===== config.mk =====
export PLATFORM = asap7
export DESIGN_NAME = ab_burst_arbiter_flat
export DESIGN_NICKNAME = d
export VERILOG_FILES = /design/src/rtl/ab_burst_arbiter_pkg.sv /design/src/rtl/ab_burst_arbiter_if.sv /design/src/rtl/ab_burst_arbiter_beat_counter.sv /design/src/rtl/ab_burst_arbiter.sv /design/src/flat_wrapper.sv
export SDC_FILE = /design/constraint.sdc
export NUM_CORES = 1
export LEC_CHECK = 0
export BUFFER_PORTS_ARGS = -buffer_cell BUFx2_ASAP7_75t_R
export CAP_MARGIN = 25
export CORE_AREA = 1 1 5.1 5.3
export CORNER = TC
export DETAILED_ROUTE_END_ITERATION = 6
export DIE_AREA = 0 0 6.1 6.3
export REMOVE_ABC_BUFFERS = 1
export SLEW_MARGIN = 20
export SYNTH_ARGS = -nofsm -noshare
export SYNTH_HDL_FRONTEND = slang
export SYNTH_SLANG_ARGS = --single-unit

===== constraint.sdc =====
# times in ps, capacitances in fF
create_clock -name clk -period 350 [get_ports clk]
set_input_delay 52.5 -clock clk [delete_from_list [all_inputs] [get_ports clk]]
set_output_delay 52.5 -clock clk [all_outputs]
set_load 5 [all_outputs]

===== src/rtl/ab_burst_arbiter_pkg.sv =====
// ab_arb_pkg: state/owner types and default burst length shared by the burst arbiter files
package ab_arb_pkg;
  localparam int BURST_LEN_DEF = 4;
  typedef enum logic [2:0] {
    IDLE    = 3'd0,
    BURST_A = 3'd1,
    BURST_B = 3'd2,
    GAP_A   = 3'd3,
    GAP_B   = 3'd4
  } state_t;
  typedef enum logic {OWNER_A = 1'b0, OWNER_B = 1'b1} owner_t;
endpackage


===== src/rtl/ab_burst_arbiter_if.sv =====
// ab_burst_arbiter_if: requester/resource handshake bundle; master drives requests, slave is the arbiter
interface ab_burst_arbiter_if import ab_arb_pkg::*; #(
  parameter int BURST_LEN = BURST_LEN_DEF
);
  localparam int CNT_W = $clog2(BURST_LEN);
  logic req_a, req_b, beat_ack;
  logic gnt_a, gnt_b, last, busy, done_a, done_b, abort;
  logic [CNT_W-1:0] beat_idx;
  modport master (
    output req_a, req_b, beat_ack,
    input  gnt_a, gnt_b, beat_idx, last, busy, done_a, done_b, abort
  );
  modport slave (
    input  req_a, req_b, beat_ack,
    output gnt_a, gnt_b, beat_idx, last, busy, done_a, done_b, abort
  );
endinterface


===== src/rtl/ab_burst_arbiter_beat_counter.sv =====
// ab_beat_counter: beat index within a burst with increment, clear and last-beat detect
module ab_beat_counter import ab_arb_pkg::*; #(
  parameter int BURST_LEN = BURST_LEN_DEF,
  localparam int CNT_W = $clog2(BURST_LEN)
) (
  input  logic             clk,
  input  logic             reset,
  input  logic             inc,
  input  logic             clear,
  output logic [CNT_W-1:0] idx,
  output logic             last
);
  always_ff @(posedge clk or posedge reset)
    if (reset) idx <= '0;
    else if (clear) idx <= '0;
    else if (inc) idx <= idx + CNT_W'(1);
  assign last = idx == CNT_W'(BURST_LEN - 1);
endmodule


===== src/rtl/ab_burst_arbiter.sv =====
// ab_burst_arbiter: round-robin A/B arbiter granting whole BURST_LEN-beat bursts (Moore outputs).
// Define ARB_ABORT_EN to let a requester abandon its burst by dropping its request while stalled.
module ab_burst_arbiter import ab_arb_pkg::*; #(
  parameter int BURST_LEN = BURST_LEN_DEF
) (
  input logic clk,
  input logic reset,
  ab_burst_arbiter_if.slave bus
);
  localparam int CNT_W = $clog2(BURST_LEN);
  state_t state, state_d;
  owner_t last_owner;
  logic [CNT_W-1:0] idx;
  logic cnt_last, in_burst, fin, abort_go, to_gap, pick_a, abort_q;
  assign in_burst = state == BURST_A || state == BURST_B;
  assign fin = in_burst && bus.beat_ack && cnt_last;
`ifdef ARB_ABORT_EN
  assign abort_go = in_burst && !bus.beat_ack && !(state == BURST_A ? bus.req_a : bus.req_b);
`else
  assign abort_go = 1'b0;
`endif
  assign to_gap = fin || abort_go;
  assign pick_a = bus.req_a && (!bus.req_b || last_owner == OWNER_B);
  // GAP and any unused encoding fall back to IDLE
  always_comb begin
    state_d = state;
    if (state == IDLE) state_d = pick_a ? BURST_A : bus.req_b ? BURST_B : IDLE;
    else if (!in_burst) state_d = IDLE;
    else if (to_gap) state_d = state == BURST_A ? GAP_A : GAP_B;
  end
  always_ff @(posedge clk or posedge reset)
    if (reset) begin
      state      <= IDLE;
      last_owner <= OWNER_B;
      abort_q    <= 1'b0;
    end else begin
      state   <= state_d;
      abort_q <= abort_go;
      if (to_gap) last_owner <= state == BURST_A ? OWNER_A : OWNER_B;
    end
  ab_beat_counter #(.BURST_LEN(BURST_LEN)) u_cnt (
    .clk(clk),
    .reset(reset),
    .inc(in_burst && bus.beat_ack && !cnt_last),
    .clear(to_gap),
    .idx(idx),
    .last(cnt_last)
  );
  assign bus.gnt_a    = state == BURST_A;
  assign bus.gnt_b    = state == BURST_B;
  assign bus.beat_idx = idx;
  assign bus.last     = in_burst && cnt_last;
  assign bus.busy     = state != IDLE;
  assign bus.done_a   = state == GAP_A && !abort_q;
  assign bus.done_b   = state == GAP_B && !abort_q;
  assign bus.abort    = abort_q;
endmodule


===== src/flat_wrapper.sv =====
// flat-port wrapper written by rule: the top's interface ports become plain ports
module ab_burst_arbiter_flat import ab_arb_pkg::*;
#(
  parameter int BURST_LEN = BURST_LEN_DEF
)
  (clk, reset, bus_req_a, bus_req_b, bus_beat_ack, bus_gnt_a, bus_gnt_b, bus_beat_idx, bus_last, bus_busy, bus_done_a, bus_done_b, bus_abort);
  ab_burst_arbiter_if #(.BURST_LEN(BURST_LEN)) bus_i ();
  input logic clk;
  input logic reset;
  input wire logic [$bits(bus_i.req_a)-1:0] bus_req_a;
  input wire logic [$bits(bus_i.req_b)-1:0] bus_req_b;
  input wire logic [$bits(bus_i.beat_ack)-1:0] bus_beat_ack;
  output wire logic [$bits(bus_i.gnt_a)-1:0] bus_gnt_a;
  output wire logic [$bits(bus_i.gnt_b)-1:0] bus_gnt_b;
  output wire logic [$bits(bus_i.beat_idx)-1:0] bus_beat_idx;
  output wire logic [$bits(bus_i.last)-1:0] bus_last;
  output wire logic [$bits(bus_i.busy)-1:0] bus_busy;
  output wire logic [$bits(bus_i.done_a)-1:0] bus_done_a;
  output wire logic [$bits(bus_i.done_b)-1:0] bus_done_b;
  output wire logic [$bits(bus_i.abort)-1:0] bus_abort;
  assign bus_i.req_a = bus_req_a;
  assign bus_i.req_b = bus_req_b;
  assign bus_i.beat_ack = bus_beat_ack;
  assign bus_gnt_a = bus_i.gnt_a;
  assign bus_gnt_b = bus_i.gnt_b;
  assign bus_beat_idx = bus_i.beat_idx;
  assign bus_last = bus_i.last;
  assign bus_busy = bus_i.busy;
  assign bus_done_a = bus_i.done_a;
  assign bus_done_b = bus_i.done_b;
  assign bus_abort = bus_i.abort;
  ab_burst_arbiter #(.BURST_LEN(BURST_LEN)) u_core (.clk(clk), .reset(reset), .bus(bus_i));
endmodule

===== asap7_excerpts/config.mk =====
# Some lines of asap7/config.mk
# The design's config.mk overrides what is set with ?=.
export DONT_USE_CELLS          = *x1p*_ASAP7* *xp*_ASAP7*
export DONT_USE_CELLS          += SDF* ICG*
export IO_PLACER_H             ?= M4
export IO_PLACER_V             ?= M5
export MIN_ROUTING_LAYER       ?= M2
export MIN_CLK_ROUTING_LAYER   ?= M4
export MAX_ROUTING_LAYER       ?= M7

===== asap7_excerpts/tech.lef =====
# Some lines of asap7/lef/asap7_tech_1x_201209.lef
LAYER M2
  TYPE ROUTING ;
  DIRECTION HORIZONTAL ;
  WIDTH 0.018 ;
  PITCH 0.045 0.036 ;
END M2
LAYER M3
  TYPE ROUTING ;
  DIRECTION VERTICAL ;
  PITCH 0.036 ;
  WIDTH 0.018 ;
END M3
LAYER M4
  TYPE ROUTING ;
  DIRECTION HORIZONTAL ;
  PITCH 0.048 ;
  WIDTH 0.024 ;
END M4
LAYER M5
  TYPE ROUTING ;
  DIRECTION VERTICAL ;
  PITCH 0.048 ;
  WIDTH 0.024 ;
END M5
LAYER M6
  TYPE ROUTING ;
  DIRECTION HORIZONTAL ;
  PITCH 0.064 ;
  WIDTH 0.032 ;
END M6
LAYER M7
  TYPE ROUTING ;
  DIRECTION VERTICAL ;
  PITCH 0.064 ;
  WIDTH 0.032 ;
  TYPE ROUTING ;
  DIRECTION VERTICAL ;
END M7
# Some lines of asap7/lef/asap7sc7p5t_28_R_1x_220121a.lef
SITE asap7sc7p5t
  CLASS CORE ;
  SIZE 0.054 BY 0.270 ;
END asap7sc7p5t

===== asap7_excerpts/setRC.tcl =====
# Some lines of asap7/setRC.tcl
# Resistance in kohm and capacitance in fF, per um of wire. Final timing uses extracted values instead.
set_layer_rc -layer M2 -resistance 4.62311E-02 -capacitance 1.84542E-01
set_layer_rc -layer M3 -resistance 3.63251E-02 -capacitance 1.53955E-01
set_layer_rc -layer M4 -resistance 2.03083E-02 -capacitance 1.89434E-01
set_layer_rc -layer M5 -resistance 1.93005E-02 -capacitance 1.71593E-01
set_layer_rc -layer M6 -resistance 1.18619E-02 -capacitance 1.76146E-01
set_layer_rc -layer M7 -resistance 1.25311E-02 -capacitance 1.47030E-01
set_wire_rc -signal -resistance 3.23151E-02 -capacitance 1.73323E-01
set_wire_rc -clock -resistance 5.13971E-02 -capacitance 1.44549E-01

===== asap7_excerpts/cells.lib =====
/* Parts of the Liberty data used for synthesis and timing (excerpt, values as in the source).
   Cells: for some kinds of gate, the type with the most total area after synthesis (run 1). It also
   covers part of the worst setup path after layout (run 1). Delay tables are given for some arcs of
   that path, cut to the rows and columns near its slews and loads. Further tables are examples,
   with their first few index points only. Units and nominal conditions, the same in each file, are
   given once. Other cells, attributes and tables are omitted. */
/* asap7/lib/NLDM/asap7sc7p5t_INVBUF_RVT_TT_nldm_220122.lib.gz */
library (asap7sc7p5t_INVBUF_RVT_TT_nldm_211120) {
  delay_model : table_lookup;
  capacitive_load_unit (1,ff);
  leakage_power_unit : "1pW";
  time_unit : "1ps";
  voltage_unit : "1V";
  input_threshold_pct_fall : 50;
  input_threshold_pct_rise : 50;
  nom_temperature : 25;
  nom_voltage : 0.7;
  output_threshold_pct_fall : 50;
  output_threshold_pct_rise : 50;
  slew_lower_threshold_pct_fall : 10;
  slew_lower_threshold_pct_rise : 10;
  slew_upper_threshold_pct_fall : 90;
  slew_upper_threshold_pct_rise : 90;
  operating_conditions (PVT_0P7V_25C) {
    process : 1;
    temperature : 25;
    voltage : 0.7;
  }
  lu_table_template (delay_template_7x7_x1) {
    variable_1 : input_net_transition;
    variable_2 : total_output_net_capacitance;
  }
  cell (BUFx2_ASAP7_75t_R) {
    area : 0.0729;
    pin (Y) {
      direction : output;
      function : "A";
      timing () {
        related_pin : "A";
        timing_sense : positive_unate;
        timing_type : combinational;
        cell_rise (delay_template_7x7_x1) {
          index_1 ("5, 10, 20");
          index_2 ("2.88, 5.76");
          values ( \
            "20.4947, 26.5415", \
            "22.2233, 28.3809", \
            "25.515, 31.5351" \
          );
        }
      }
    }
    pin (A) {
      direction : input;
      capacitance : 0.534279;
    }
  }
  cell (INVx1_ASAP7_75t_R) {
    area : 0.04374;
    leakage_power () {
      value : 51.1588;
    }
    pin (Y) {
      direction : output;
      function : "!A";
      timing () {
        related_pin : "A";
        timing_sense : negative_unate;
        timing_type : combinational;
        cell_rise (delay_template_7x7_x1) {
          index_1 ("20, 40, 80");
          index_2 ("1.44, 2.88, 5.76");
          values ( \
            "15.2686, 21.1646, 32.4575", \
            "20.6986, 28.2361, 39.9619", \
            "28.1233, 38.7407, 54.3196" \
          );
        }
      }
    }
    pin (A) {
      direction : input;
      capacitance : 0.619928;
    }
  }
}
/* asap7/lib/NLDM/asap7sc7p5t_OA_RVT_TT_nldm_211120.lib.gz */
library (asap7sc7p5t_OA_RVT_TT_nldm_211120) {
  lu_table_template (delay_template_7x7_x1) {
    variable_1 : input_net_transition;
    variable_2 : total_output_net_capacitance;
  }
  cell (OA21x2_ASAP7_75t_R) {
    area : 0.10206;
    pin (Y) {
      direction : output;
      function : "(A1 * B) + (A2 * B)";
      timing () {
        related_pin : "A2";
        timing_sense : positive_unate;
        timing_type : combinational;
        cell_rise (delay_template_7x7_x1) {
          index_1 ("10, 20, 40");
          index_2 ("1.44, 2.88");
          values ( \
            "21.9589, 25.6327", \
            "25.0815, 28.7889", \
            "30.4579, 34.2161" \
          );
        }
      }
    }
    pin (A1) {
      direction : input;
      capacitance : 0.554684;
    }
    pin (A2) {
      direction : input;
      capacitance : 0.584891;
    }
    pin (B) {
      direction : input;
      capacitance : 0.572654;
    }
  }
}
/* asap7/lib/NLDM/asap7sc7p5t_SEQ_RVT_TT_nldm_220123.lib */
library (asap7sc7p5t_SEQ_RVT_TT_nldm_220123) {
  lu_table_template (delay_template_7x7) {
    variable_1 : input_net_transition;
    variable_2 : total_output_net_capacitance;
  }
  power_lut_template (passive_power_template_7x1) {
    variable_1 : input_transition_time;
  }
  cell (DFFASRHQNx1_ASAP7_75t_R) {
    area : 0.37908;
    leakage_power () {
      value : 288.555;
    }
    pin (QN) {
      direction : output;
      function : "IQN";
      timing () {
        related_pin : "CLK";
        timing_sense : non_unate;
        timing_type : rising_edge;
        cell_fall (delay_template_7x7) {
          index_1 ("5, 10, 20, 40");
          index_2 ("1.44, 2.88, 5.76, 11.52");
          values ( \
            "58.133, 67.2161, 80.6453, 102.26", \
            "59.8579, 68.9454, 82.3745, 103.994", \
            "63.2169, 72.3062, 85.7377, 107.359", \
            "68.8819, 77.9739, 91.4094, 113.046" \
          );
        }
      }
    }
    pin (CLK) {
      direction : input;
      capacitance : 0.462899;
      internal_power () {
        when : "(!D * !RESETN * !SETN * !QN)";
        rise_power (passive_power_template_7x1) {
          index_1 ("5, 10, 20");
          values ( \
            "0.267014, 0.264108, 0.259228" \
          );
        }
      }
    }
    pin (D) {
      direction : input;
      capacitance : 0.561679;
    }
    pin (RESETN) {
      direction : input;
      capacitance : 0.73979;
    }
    pin (SETN) {
      direction : input;
      capacitance : 1.07945;
    }
    ff (IQN,IQNN) {
      clear : "!SETN";
      clocked_on : "CLK";
      next_state : "!D";
      preset : "!RESETN";
    }
  }
}
/* asap7/lib/NLDM/asap7sc7p5t_SIMPLE_RVT_TT_nldm_211120.lib.gz */
library (asap7sc7p5t_SIMPLE_RVT_TT_nldm_211120) {
  lu_table_template (delay_template_7x7_x1) {
    variable_1 : input_net_transition;
    variable_2 : total_output_net_capacitance;
  }
  cell (AND3x1_ASAP7_75t_R) {
    area : 0.08748;
    leakage_power () {
      value : 100.76;
    }
    pin (Y) {
      direction : output;
      function : "(A * B * C)";
      timing () {
        related_pin : "A";
        timing_sense : positive_unate;
        timing_type : combinational;
        cell_rise (delay_template_7x7_x1) {
          index_1 ("20, 40");
          index_2 ("1.44, 2.88");
          values ( \
            "29.7847, 36.242", \
            "34.7693, 41.3084" \
          );
        }
      }
    }
    pin (A) {
      direction : input;
      capacitance : 0.589755;
    }
    pin (B) {
      direction : input;
      capacitance : 0.553015;
    }
    pin (C) {
      direction : input;
      capacitance : 0.55229;
    }
  }
}

# Word-level counts from Yosys, hierarchy flattened
# Cells that the tools add are included.
totals:
  out_inout_bits: 9
  input_bits: 5
  ff_bits: 6
op_classes:
  reduce_logical: 12
  addsub: 1
  n_eq_ne: 6
  mux: 9
ops:
  columns: ["operator", "count"]
  rows:
  - ["2-to-1 mux 3 bit", 5]
  - ["equality test 3 x 2 -> 1 bit, second input constant", 2]
  - ["2-to-1 mux 2 bit", 3]
  - ["logical AND 1 bit", 5]
  - ["equality test 3 x 1 -> 1 bit, second input constant", 1]
  - ["equality test 3 bit, second input constant", 1]
  - ["logical NOT 3 bit", 1]
  - ["!= test 3 bit, second input constant", 1]
  - ["nonzero test 3 bit", 1]
  - ["adder 2 x 1 -> 2 bit, second input constant", 1]
  - ["equality test 2 bit, second input constant", 1]
  - ["logical NOT 1 bit", 2]
  - ["logical OR 1 bit", 2]
  - ["nonzero test 2 bit", 1]
  - ["2-to-1 mux 1 bit", 1]

# Logic depth before layout (Yosys ltp)
# Gate-level depths: netlist (run 1).
depth:
  ltp_word: 7
  depth_mapped: 4

# Cells and area by module
# A second synthesis (run 1) with hierarchy kept.
unflattened:
  cells_unflattened: 49
  hier_area_um2: 5.876
by_module_without_submodules:
  columns: ["module", "instances", "cells_each", "area_per_inst_um2"]
  rows:
  - ["ab_burst_arbiter", 1, 36, 4.243]
  - ["ab_beat_counter", 1, 13, 1.633]

# Least setup slack after synthesis (run 1)
# Ideal clock, no wire load.
synth_path:
  path_type: "register to output"
  startpoint: "register u_core.state[0]"
  endpoint: "output port bus_last"
  stages_incl_launch_ff: 5
  t_arrival_ps: 191.1
  path_buffers: 1
  slack_ps: 106.4
  required_time_ps: 297.5
  path_cell_list: "DFFASRHQNx1 INVx1 AND3x1 BUFx2 OA21x2"
synth_via:
  elab_chain_len: 3
  elab_cells_between_ends: 4
synth_rtl:
  columns: ["element", "line_no", "source"]
  rows:
  - ["from (decl)", "ab_burst_arbiter.sv:11", "state_t state, state_d;"]
  - ["from (signal assigned)", "ab_burst_arbiter.sv:37", "state <= state_d;"]
  - ["equality test 3 x 1 -> 1 bit", null, null]
  - ["net bus_gnt_a", "flat_wrapper.sv:13", "output wire logic [$bits(bus_i.gnt_a)-1:0] bus_gnt_a;"]
  - ["logical OR 1 bit", "ab_burst_arbiter.sv:15", "assign in_burst = state == BURST_A || state == BURST_B;"]
  - ["logical AND 1 bit", "ab_burst_arbiter.sv:52", "assign bus.last = in_burst && cnt_last;"]
  - ["to (decl)", "flat_wrapper.sv:16", "output wire logic [$bits(bus_i.last)-1:0] bus_last;"]
# The timed path passes the listed nets, and every way through them passes these cells.

# Final worst setup path (run 1)
layout_path:
  startpoint: "register u_core.state[0]"
  endpoint: "output port bus_last"
layout_via:
  elab_chain_len: 3
  elab_cells_between_ends: 4
layout_rtl:
  columns: ["element", "line_no"]
  rows:
  - ["equality test 3 x 1 -> 1 bit / equality test 3 x 2 -> 1 bit (equally long branches)", "ab_burst_arbiter.sv:15"]
  - ["logical OR 1 bit *", "ab_burst_arbiter.sv:15"]
  - ["logical AND 1 bit *", "ab_burst_arbiter.sv:52"]
# Mark *: on every way between the ends. The rest lies on a longest branch, timed or not.

# Use of the excerpt's cells after synthesis (run 1)
synth_cell_usage:
  columns: ["cell_type", "count", "area_um2"]
  rows:
  - ["DFFASRHQNx1", 6, 2.274]
  - ["AND3x1", 5, 0.437]
  - ["INVx1", 8, 0.350]
  - ["OA21x2", 2, 0.204]
  - ["BUFx2", 2, 0.146]
  - ["other types (14)", 16, 1.706]
  - ["total", 39, 5.118]

# Cell delays on the worst setup path of the routed design (run 1)
# Loads are pin plus wire capacitance. Wire resistance can move a delay away from a plain table lookup.
layout_path_start:
  path_type: "register to output"
  launch_clk_at_ps: 35.2
layout_path_arcs:
  columns: ["cell_type", "pins", "edges", "input_wire_delay_ps", "input_transition_ps", "output_load_fF", "arc_delay_ps", "out_arrival_ps"]
  rows:
  - ["DFFASRHQNx1", "CLK->QN", "rise->fall", 0.0, 12.1, 4.25, 75.9, 111.1]
  - ["INVx1", "A->Y", "fall->rise", 0.3, 49.0, 2.61, 29.0, 140.4]
  - ["AND3x1", "A->Y", "rise->rise", 0.2, 34.7, 2.41, 37.8, 178.3]
  - ["OA21x2", "A2->Y", "rise->rise", 0.1, 28.4, 0.54, 25.0, 203.5]
  - ["BUFx2", "A->Y", "rise->rise", 0.0, 8.6, 5.17, 26.3, 229.8]
layout_capture:
  t_arrival_ps: 230.3
  required_time_ps: 297.5
  slack_ps: 67.2

==> impl_metrics.json, run 1 <==
{
  "status": "finished, final reports clean",
  "p_leak_nw": 4.20,
  "timing_hold_violations_final": 0,
  "hold_class": "input pin to asynchronous set/reset pin",
  "syn_inst": 39,
  "finalNetCount": 64,
  "fin_setup_tns_ps": 0,
  "rows": 15,
  "dieWidth_um": 6.10,
  "clk_pin_slew_ps": 13,
  "core_um2": 16.4,
  "grt_max_degree": 9,
  "drive_gt1_frac": 0.368,
  "start_kind": "register",
  "route.detailed.drc": 0,
  "fmax_mhz": 3540,
  "finalClockSkew_ps": 1.75,
  "track_usage": 0.0357,
  "cts_buffers": 3,
  "synth_cell_types": 19,
  "grt_pass1_vias": 385,
  "slowest_stage": "DFFASRHQNx1",
  "slew_headroom": 0.803,
  "overflow": 0,
  "viasPerCell": 4.56,
  "num_vias": 397,
  "post-synth-top-area-cell": "DFFASRHQNx1",
  "ctsHoldBuffers": 0,
  "fin_crit_ps": 283,
  "worst_slew_pin_slew_ps": 63.2,
  "crit_path_max_fanout": 5,
  "arrival_ps": 230,
  "wl_um": 91,
  "synth_area_per_cell_um2": 0.131,
  "dp_cells": 84,
  "synth_warnings": 1,
  "finalSetupViolCount": 0,
  "areaGrowthSynthToFinish_pct": 39.9,
  "final_antenna_net_count": 0,
  "gp_congestion": 0.478,
  "slew_violations": 0,
  "synth_top_flop_cell": "DFFASRHQNx1",
  "ys_seq_area_frac": 0.444,
  "grt_pass1_wl_um": 168,
  "cts_root_buffer": "BUFx2",
  "port_buffers": 12,
  "crit_path_end_kind": "output pin",
  "max_stage_delay_ps": 76,
  "h-tree-depth": 1,
  "crit_buf_inv": 2,
  "cts_sinks": 6,
  "dr.pass1.iters": 2,
  "critical_path_required_ps": 298,
  "yosysMostFrequentCell": "INVx1",
  "stdcell_count": 87,
  "finalCritPeriodShare": 0.808,
  "cts_tree": "built",
  "synth_top_area_frac": 0.444,
  "cp_cell_sequence": "INVx1, AND3x1, OA21x2, BUFx2",
  "dp_hpwl_um": 74.1,
  "insertion_delay_ps": 36,
  "powerDensity_nw_per_um2": 20600,
  "die_area_um2": 38.4,
  "synth_area_um2": 5.12,
  "synthArstFlopShare": 1.00,
  "ir_drop_v": 0.00428,
  "drt_iter0_drc": 16,
  "drv_cap": 0,
  "cts_buffer_depth": 2,
  "rsz0062_at_grt": "no",
  "dpl-instance-area_um2": 6.94,
  "wl_per_cell_um": 1.05,
  "final_area_um2": 7.16,
  "critPathKind": "register to output pin",
  "yosys-top-cells-count": "INVx1 (8), DFFASRHQNx1 (6), AND3x1 (5)",
  "initial_core_util": 0.312,
  "die_h_um": 6.30,
  "diodes": 0,
  "ios": 14,
  "post-cts-setup-buffers": 0,
  "crit_family": "flip-flops",
  "cts_resized": 0,
  "yosys-top-cells-area": "DFFASRHQNx1 (44%), AND3x1 (8.5%), INVx1 (6.8%)",
  "synth-seq-cells": 6,
  "total_power_mw": 0.147
}
-- routing by layer --
| metal | wire length, um | track usage | up-vias | share of wire |
|---|---|---|---|---|
| M3 | 33 | 0.0504 | 29 | 0.36 |
| M6 | 0 | 0 | 0 | 0 |
| M4 | 15 | 0.0287 | 10 | 0.16 |
| M1 | - | - | 154 | - |
| M5 | 6 | 0.0229 | 0 | 0.066 |
| M2 | 36 | 0.0798 | 204 | 0.40 |
| M7 | 0 | 0 | - | 0 |
-- worst paths after layout --
kind | endpoint | startpoint | slack [ps] | cells after the start
hold / removal | u_core.state[2] | reset | 26 | 2
hold reg to reg | u_core.last_owner | u_core.last_owner | 64 | 1
max in group asynchronous | u_core.last_owner | reset | 289 | 2
setup reg to reg | u_core.state[1] | u_core.state[1] | 136 | 3
min in group clk | u_core.state[0] | bus_req_b | 59 | 3
setup / recovery | bus_last | u_core.state[0] | 67 | 4
-- where the power goes --
group	total (mW)	switching [mW]	leakage [nW]	internal [mW]
Sequential	0.0478	0.0142	1.04	0.0336
Clock	0.0157	0.00705	0.205	0.00869
Combinational	0.0839	0.0475	2.95	0.0364
Total	0.147	0.0688	4.20	0.0787
-- registers in the layout (all words and copies together), names as in the netlist --
name               flops
u_core.last_owner      1
u_core.u_cnt.idx       2
u_core.state           3
-- cells in the final DEF, fill, tap and decap left out, drive strengths merged, types with 2 or more instances in the layout --
| cell | count |
|---|---|
| DFFASRHQN | 6 |
| OA21 | 2 |
| TIEHI | 6 |
| INV | 8 |
| AND3 | 5 |
| NOR2 | 2 |
| AOI21 | 2 |
| BUF | 15 |
| XNOR2 | 2 |
-- through the flow --
| stage | hold WS, ps | setup WS (ps) | utilization |
|---|---|---|---|
| after CTS | 26.6 | 68.0 | 0.436 |
| after global placement | 64.2 | 111 | 0.423 |
| after floorplan | 44.7 | 105 | - |
| after detailed placement | 64.6 | 109 | 0.423 |
| after global routing | 26.6 | 60.1 | 0.436 |
| final | 26.0 | 67.2 | 0.436 |
-- kinds of logic (layout without fill, tap and decap cells) --
family	after synthesis	after routing	synth area share
DFF	6	6	0.444
and+or+nand+nor	12	12	0.214
other	2	7	0.0171
buffers and inverters	10	23	0.0969
xor gates and xnor gates	2	2	0.0655
AOI/OAI and AO/OA	7	7	0.162
-- final cells by class --
type / count / area, um^2
inverter: 8 / 0.350
timing repair buffer: 12 / 0.875
tie: 7 / 0.306
clock buffer: 3 / 0.219
sequential: 6 / 2.27
multi-input combinational: 21 / 2.26
tap: 30 / 0.875
fill: 94 / 9.24
Note: power is estimated with default switching activity, not from simulation.
==> inputs of run 2 (changes only) <==
==> constraint.sdc (replaced) <==
# times in ps, capacitances in fF
create_clock -name clk -period 251 [get_ports clk]
set_input_delay 37.65 -clock clk [delete_from_list [all_inputs] [get_ports clk]]
set_output_delay 37.65 -clock clk [all_outputs]
set_load 5 [all_outputs]
==> impl_metrics.json, run 2 (synthesized netlist as in run 1, its figures left out) <==
{
  "switching_power_mw": 0.100,
  "wl_per_cell_um": 1.09,
  "ios": 14,
  "die_h_um": 6.30,
  "finalSetupViolCount": 0,
  "initial_core_util": 0.312,
  "pwr-share-clk": 0.101,
  "timing_hold_violations_final": 0,
  "cts_sinks": 6,
  "cts_root_buffer": "BUFx2",
  "gp_congestion": 0.472,
  "powerDensity_nw_per_um2": 29000,
  "ir_drop_v": 0.00683,
  "reg_top3": "u_core.state x3, u_core.u_cnt.idx x2, u_core.last_owner x1",
  "final_area_um2": 7.61,
  "areaGrowthSynthToFinish_pct": 48.7,
  "largest_reg_flops": 3,
  "viasPerCell": 4.64,
  "internal_power_mw": 0.120,
  "cts_buffers": 3,
  "dpl-instance-area_um2": 7.03,
  "drv_cap": 0,
  "clk_pin_slew_ps": 13,
  "route.detailed.drc": 0,
  "slew_violations": 0,
  "dp_hpwl_um": 76.3,
  "regMostFlops": "u_core.state",
  "diodes": 0,
  "finalClockSkew_ps": 1.36,
  "critPathKind": "register to output pin",
  "h-tree-depth": 1,
  "die_area_um2": 38.4,
  "insertion_delay_ps": 36,
  "p_leak_nw": 4.94,
  "pwr-share-comb": 0.620,
  "num_vias": 427,
  "fin_setup_tns_ps": 0,
  "port_buffers": 12,
  "fin_crit_ps": 243,
  "worst_slew_pin_slew_ps": 57.2,
  "cts_buffer_depth": 2,
  "dieWidth_um": 6.10,
  "dr.pass1.iters": 2,
  "p_seq_frac": 0.279,
  "grt_pass1_wl_um": 163,
  "drive_gt1_frac": 0.435,
  "slew_headroom": 0.821,
  "final_cell_mix": "BUFx2 (15), INVx1 (7), DFFASRHQNx1 (6), TIEHIx1 (6)",
  "r2r_slack_ps": 20,
  "fmax_mhz": 4120,
  "finalNetCount": 69,
  "track_usage": 0.0358,
  "wl_um": 100,
  "start_kind": "register",
  "status": "finished, final reports clean",
  "critical_path_required_ps": 213,
  "n_fill_cell": 98,
  "rows": 15,
  "arrival_ps": 205,
  "final_antenna_net_count": 0,
  "crit_path_max_fanout": 4,
  "core_um2": 16.4,
  "overflow": 0,
  "hold_class": "input pin to asynchronous set/reset pin",
  "finalCritPeriodShare": 0.967,
  "grt_pass1_vias": 390,
  "drt_iter0_drc": 7,
  "cts_tree": "built",
  "rsz0062_at_grt": "no",
  "final_common_cell": "BUFx2",
  "swShare": 0.454,
  "grt_max_degree": 9,
  "crit_path_end_kind": "output pin"
}
## run 2: final timing paths
kind,start,end,cells after the start
max,u_core.state[1],bus_last,4
min,reset,u_core.state[2],2
max reg2reg,u_core.state[0],u_core.state[1],5
min reg2reg,u_core.last_owner,u_core.last_owner,1
max in group asynchronous,reset,u_core.last_owner,2
min in group clk,bus_req_b,u_core.state[0],3
## run 2: final cells by class
| class | instances | area (um^2) | share of cell area |
|---|---|---|---|
| Inverter | 8 | 0.365 | 0.0479 |
| Multi-Input combinational cell | 21 | 2.26 | 0.297 |
| Clock buffer | 3 | 0.219 | 0.0287 |
| Tie cell | 7 | 0.306 | 0.0402 |
| Tap cell | 30 | 0.875 | 0.115 |
| Sequential cell | 6 | 2.27 | 0.299 |
| Timing Repair Buffer | 17 | 1.31 | 0.172 |
## run 2: per-layer routing
layer,routed length [um],global-route usage
M7,0,0
M6,0,0
M5,6,0.0272
M4,13,0.0195
M3,39,0.0537
M2,41,0.0805
## run 2: power by group through the flow
stage,sequential [mW],clock (mW),combinational (mW)
CTS,0.0618,0.0226,0.130
global route,0.0626,0.0242,0.142
finish,0.0615,0.0222,0.137
floorplan,0.0652,0,0.0930
detailed placement,0.0644,0,0.125
global placement,0.0641,0,0.125
## run 2: what timing repair did
action                                  4_1_cts  5_1_grt
cloned                                        0        0
hold buffers                                  0        0
pin swaps                                     0        0
setup buffers                                 1        3
endpoints found under the setup margin        1        1
resized for setup                             0        1
## run 2: stage by stage
stage | utilization | total power [mW] | setup WS (ps) | hold slack (ps) | std cells
2_1_floorplan | - | 0.158 | 20.5 | 29.8 | 42
3_3_place_gp | 0.428 | 0.189 | 34.5 | 50.8 | 85
3_5_place_dp | 0.428 | 0.189 | 31.1 | 51.0 | 85
4_1_cts | 0.447 | 0.214 | 4.39 | 11.3 | 89
5_1_grt | 0.464 | 0.229 | 0.445 | 10.9 | 92
6_report | 0.464 | 0.221 | 8.16 | 11.6 | 92
## run 2: critical path: stages (launching register included)
cell and delay [ps]:
DFFASRHQNx1 67, INVx1 18, AND3x1 32, OA21x2 25
BUFx2 26
==> inputs of run 3 (changes only) <==
--- a/config.mk
+++ b/config.mk
@@ -12,6 +12,7 @@
 export DETAILED_ROUTE_END_ITERATION = 6
 export DIE_AREA = 0 0 6.1 6.3
 export REMOVE_ABC_BUFFERS = 1
+export SETUP_SLACK_MARGIN = 50.0
 export SLEW_MARGIN = 20
 export SYNTH_ARGS = -nofsm -noshare
 export SYNTH_HDL_FRONTEND = slang
==> impl_metrics.json, run 3 (synthesized netlist as in run 1, its figures left out) <==
{
  "setup_slack_ps": 14.9,
  "initial_core_util": 0.312,
  "utilization": 0.527,
  "r2r_slack_ps": 19,
  "powerDensity_nw_per_um2": 31300,
  "fin_setup_tns_ps": 0,
  "slew_headroom": 0.821,
  "route.detailed.drc": 0,
  "regMostFlops": "u_core.state",
  "critical_path_required_ps": 213,
  "fmax_mhz": 4240,
  "ios": 14,
  "h-tree-depth": 1,
  "drt_iter0_drc": 7,
  "largest_reg_flops": 3,
  "core_um2": 16.4,
  "track_usage": 0.0372,
  "dr.pass1.iters": 2,
  "arrival_ps": 198,
  "wl_per_cell_um": 1.20,
  "areaGrowthSynthToFinish_pct": 68.9,
  "crit_path_max_fanout": 4,
  "ir_drop_v": 0.00681,
  "drv_cap": 0,
  "final_antenna_net_count": 0,
  "cts_sinks": 6,
  "cts_tree": "built",
  "crit_buf_inv": 2,
  "reg_top3": "u_core.state x3, u_core.u_cnt.idx x2, u_core.last_owner x1",
  "num_vias": 459,
  "die_h_um": 6.30,
  "n_fill_cell": 103,
  "dieWidth_um": 6.10,
  "cts_root_buffer": "BUFx2",
  "rows": 15,
  "slowest_stage": "DFFASRHQNx1",
  "wl_um": 119,
  "diodes": 0,
  "grt_pass1_wl_um": 172,
  "dp_slack_ps": 31.1,
  "worst_slew_pin_slew_ps": 57.4,
  "final_cell_mix": "BUFx3 (15), BUFx2 (9), DFFASRHQNx1 (6), TIEHIx1 (6), INVx1 (5)",
  "crit_family": "flip-flops",
  "critPathKind": "register to output pin",
  "cts_buffers": 3,
  "clk_pin_slew_ps": 13,
  "cts_buffer_depth": 2,
  "grt_pass1_vias": 429,
  "status": "finished, final reports clean",
  "p_leak_nw": 6.64,
  "fin_crit_ps": 236,
  "dp_hpwl_um": 76.3,
  "die_area_um2": 38.4,
  "m2_length_um": 43,
  "crit_path_end_kind": "output pin",
  "dp_cells": 85,
  "finalNetCount": 76,
  "final_common_cell": "BUFx3",
  "r2r-start": "u_core.state[0]",
  "rsz0062_at_grt": "yes",
  "start_kind": "register",
  "insertion_delay_ps": 36,
  "crit_path_start": "u_core.state[0]",
  "hold_class": "input pin to asynchronous set/reset pin",
  "cp_cell_sequence": "BUFx3, AND3x4, OA21x2, BUFx6f",
  "finalSetupViolCount": 0,
  "timing_hold_violations_final": 0,
  "slew_violations": 0,
  "stdcell_count": 99,
  "dr_wl_m3_um": 57,
  "ctsHoldBuffers": 0,
  "port_buffers": 12,
  "grt_max_degree": 7,
  "finalCritPeriodShare": 0.940,
  "gp_congestion": 0.472,
  "drive_gt1_frac": 0.551,
  "overflow": 0,
  "viasPerCell": 4.64,
  "max_stage_delay_ps": 64,
  "routed-wl-m4_um": 11,
  "finalClockSkew_ps": 1.46
}
-- run 3: metrics by stage --
stage                     total power, mW  hold slack, ps  instance area (um^2)
after floorplan                     0.158            29.8                  5.19
after global placement              0.189            50.8                  7.03
after detailed placement            0.189            51.0                  7.03
after CTS                           0.246            11.3                  8.12
after global routing                0.280            10.9                  8.65
final                               0.270            11.7                  8.65
-- run 3: power breakdown --
part           switching, mW  total (mW)  internal, mW
clock                 0.0101      0.0223        0.0121
combinational         0.0891       0.189        0.0998
sequential            0.0124      0.0592        0.0468
-- run 3: final cells by class --
cell class                 count  area, um^2  share of cell area
clock buffer                   3       0.219              0.0253
inverter                       8       0.394              0.0455
multi-input combinational     21        2.39               0.277
sequential                     6        2.27               0.263
tap                           30       0.875               0.101
tie                            7       0.306              0.0354
timing repair buffer          24        2.19               0.253
-- run 3: final timing paths --
check                      cells past startpoint                 to
hold reg to reg                                1  u_core.last_owner
setup reg to reg                               5    u_core.state[1]
max in group asynchronous                      2  u_core.last_owner
setup / recovery                               4           bus_last
hold / removal                                 2    u_core.state[2]
min in group clk                               3    u_core.state[0]
-- run 3: worst register-to-register path: cells and delay by family (launching register included) --
family / cells / stage delay, ps
AND/OR/NAND/NOR: 1 / 51
flip-flops: 1 / 64
XOR/XNOR: 1 / 24
AO/OA/AOI/OAI: 1 / 39
buffers and inverters: 2 / 48
-- run 3: what timing repair did --
action | 4_1_cts | 5_1_grt
setup buffers | 6 | 5
resized for setup | 13 | 4
pin swaps | 3 | 3
setup endpoints to repair | 10 | 12
-- run 3: layer usage --
metal,part of all wire,up-vias,global-route usage
M1,-,177,-
M2,0.36,250,0.0753
M3,0.48,24,0.0627
M4,0.092,8,0.0206
M5,0.050,0,0.0272
M6,0,0,0
M7,0,-,0
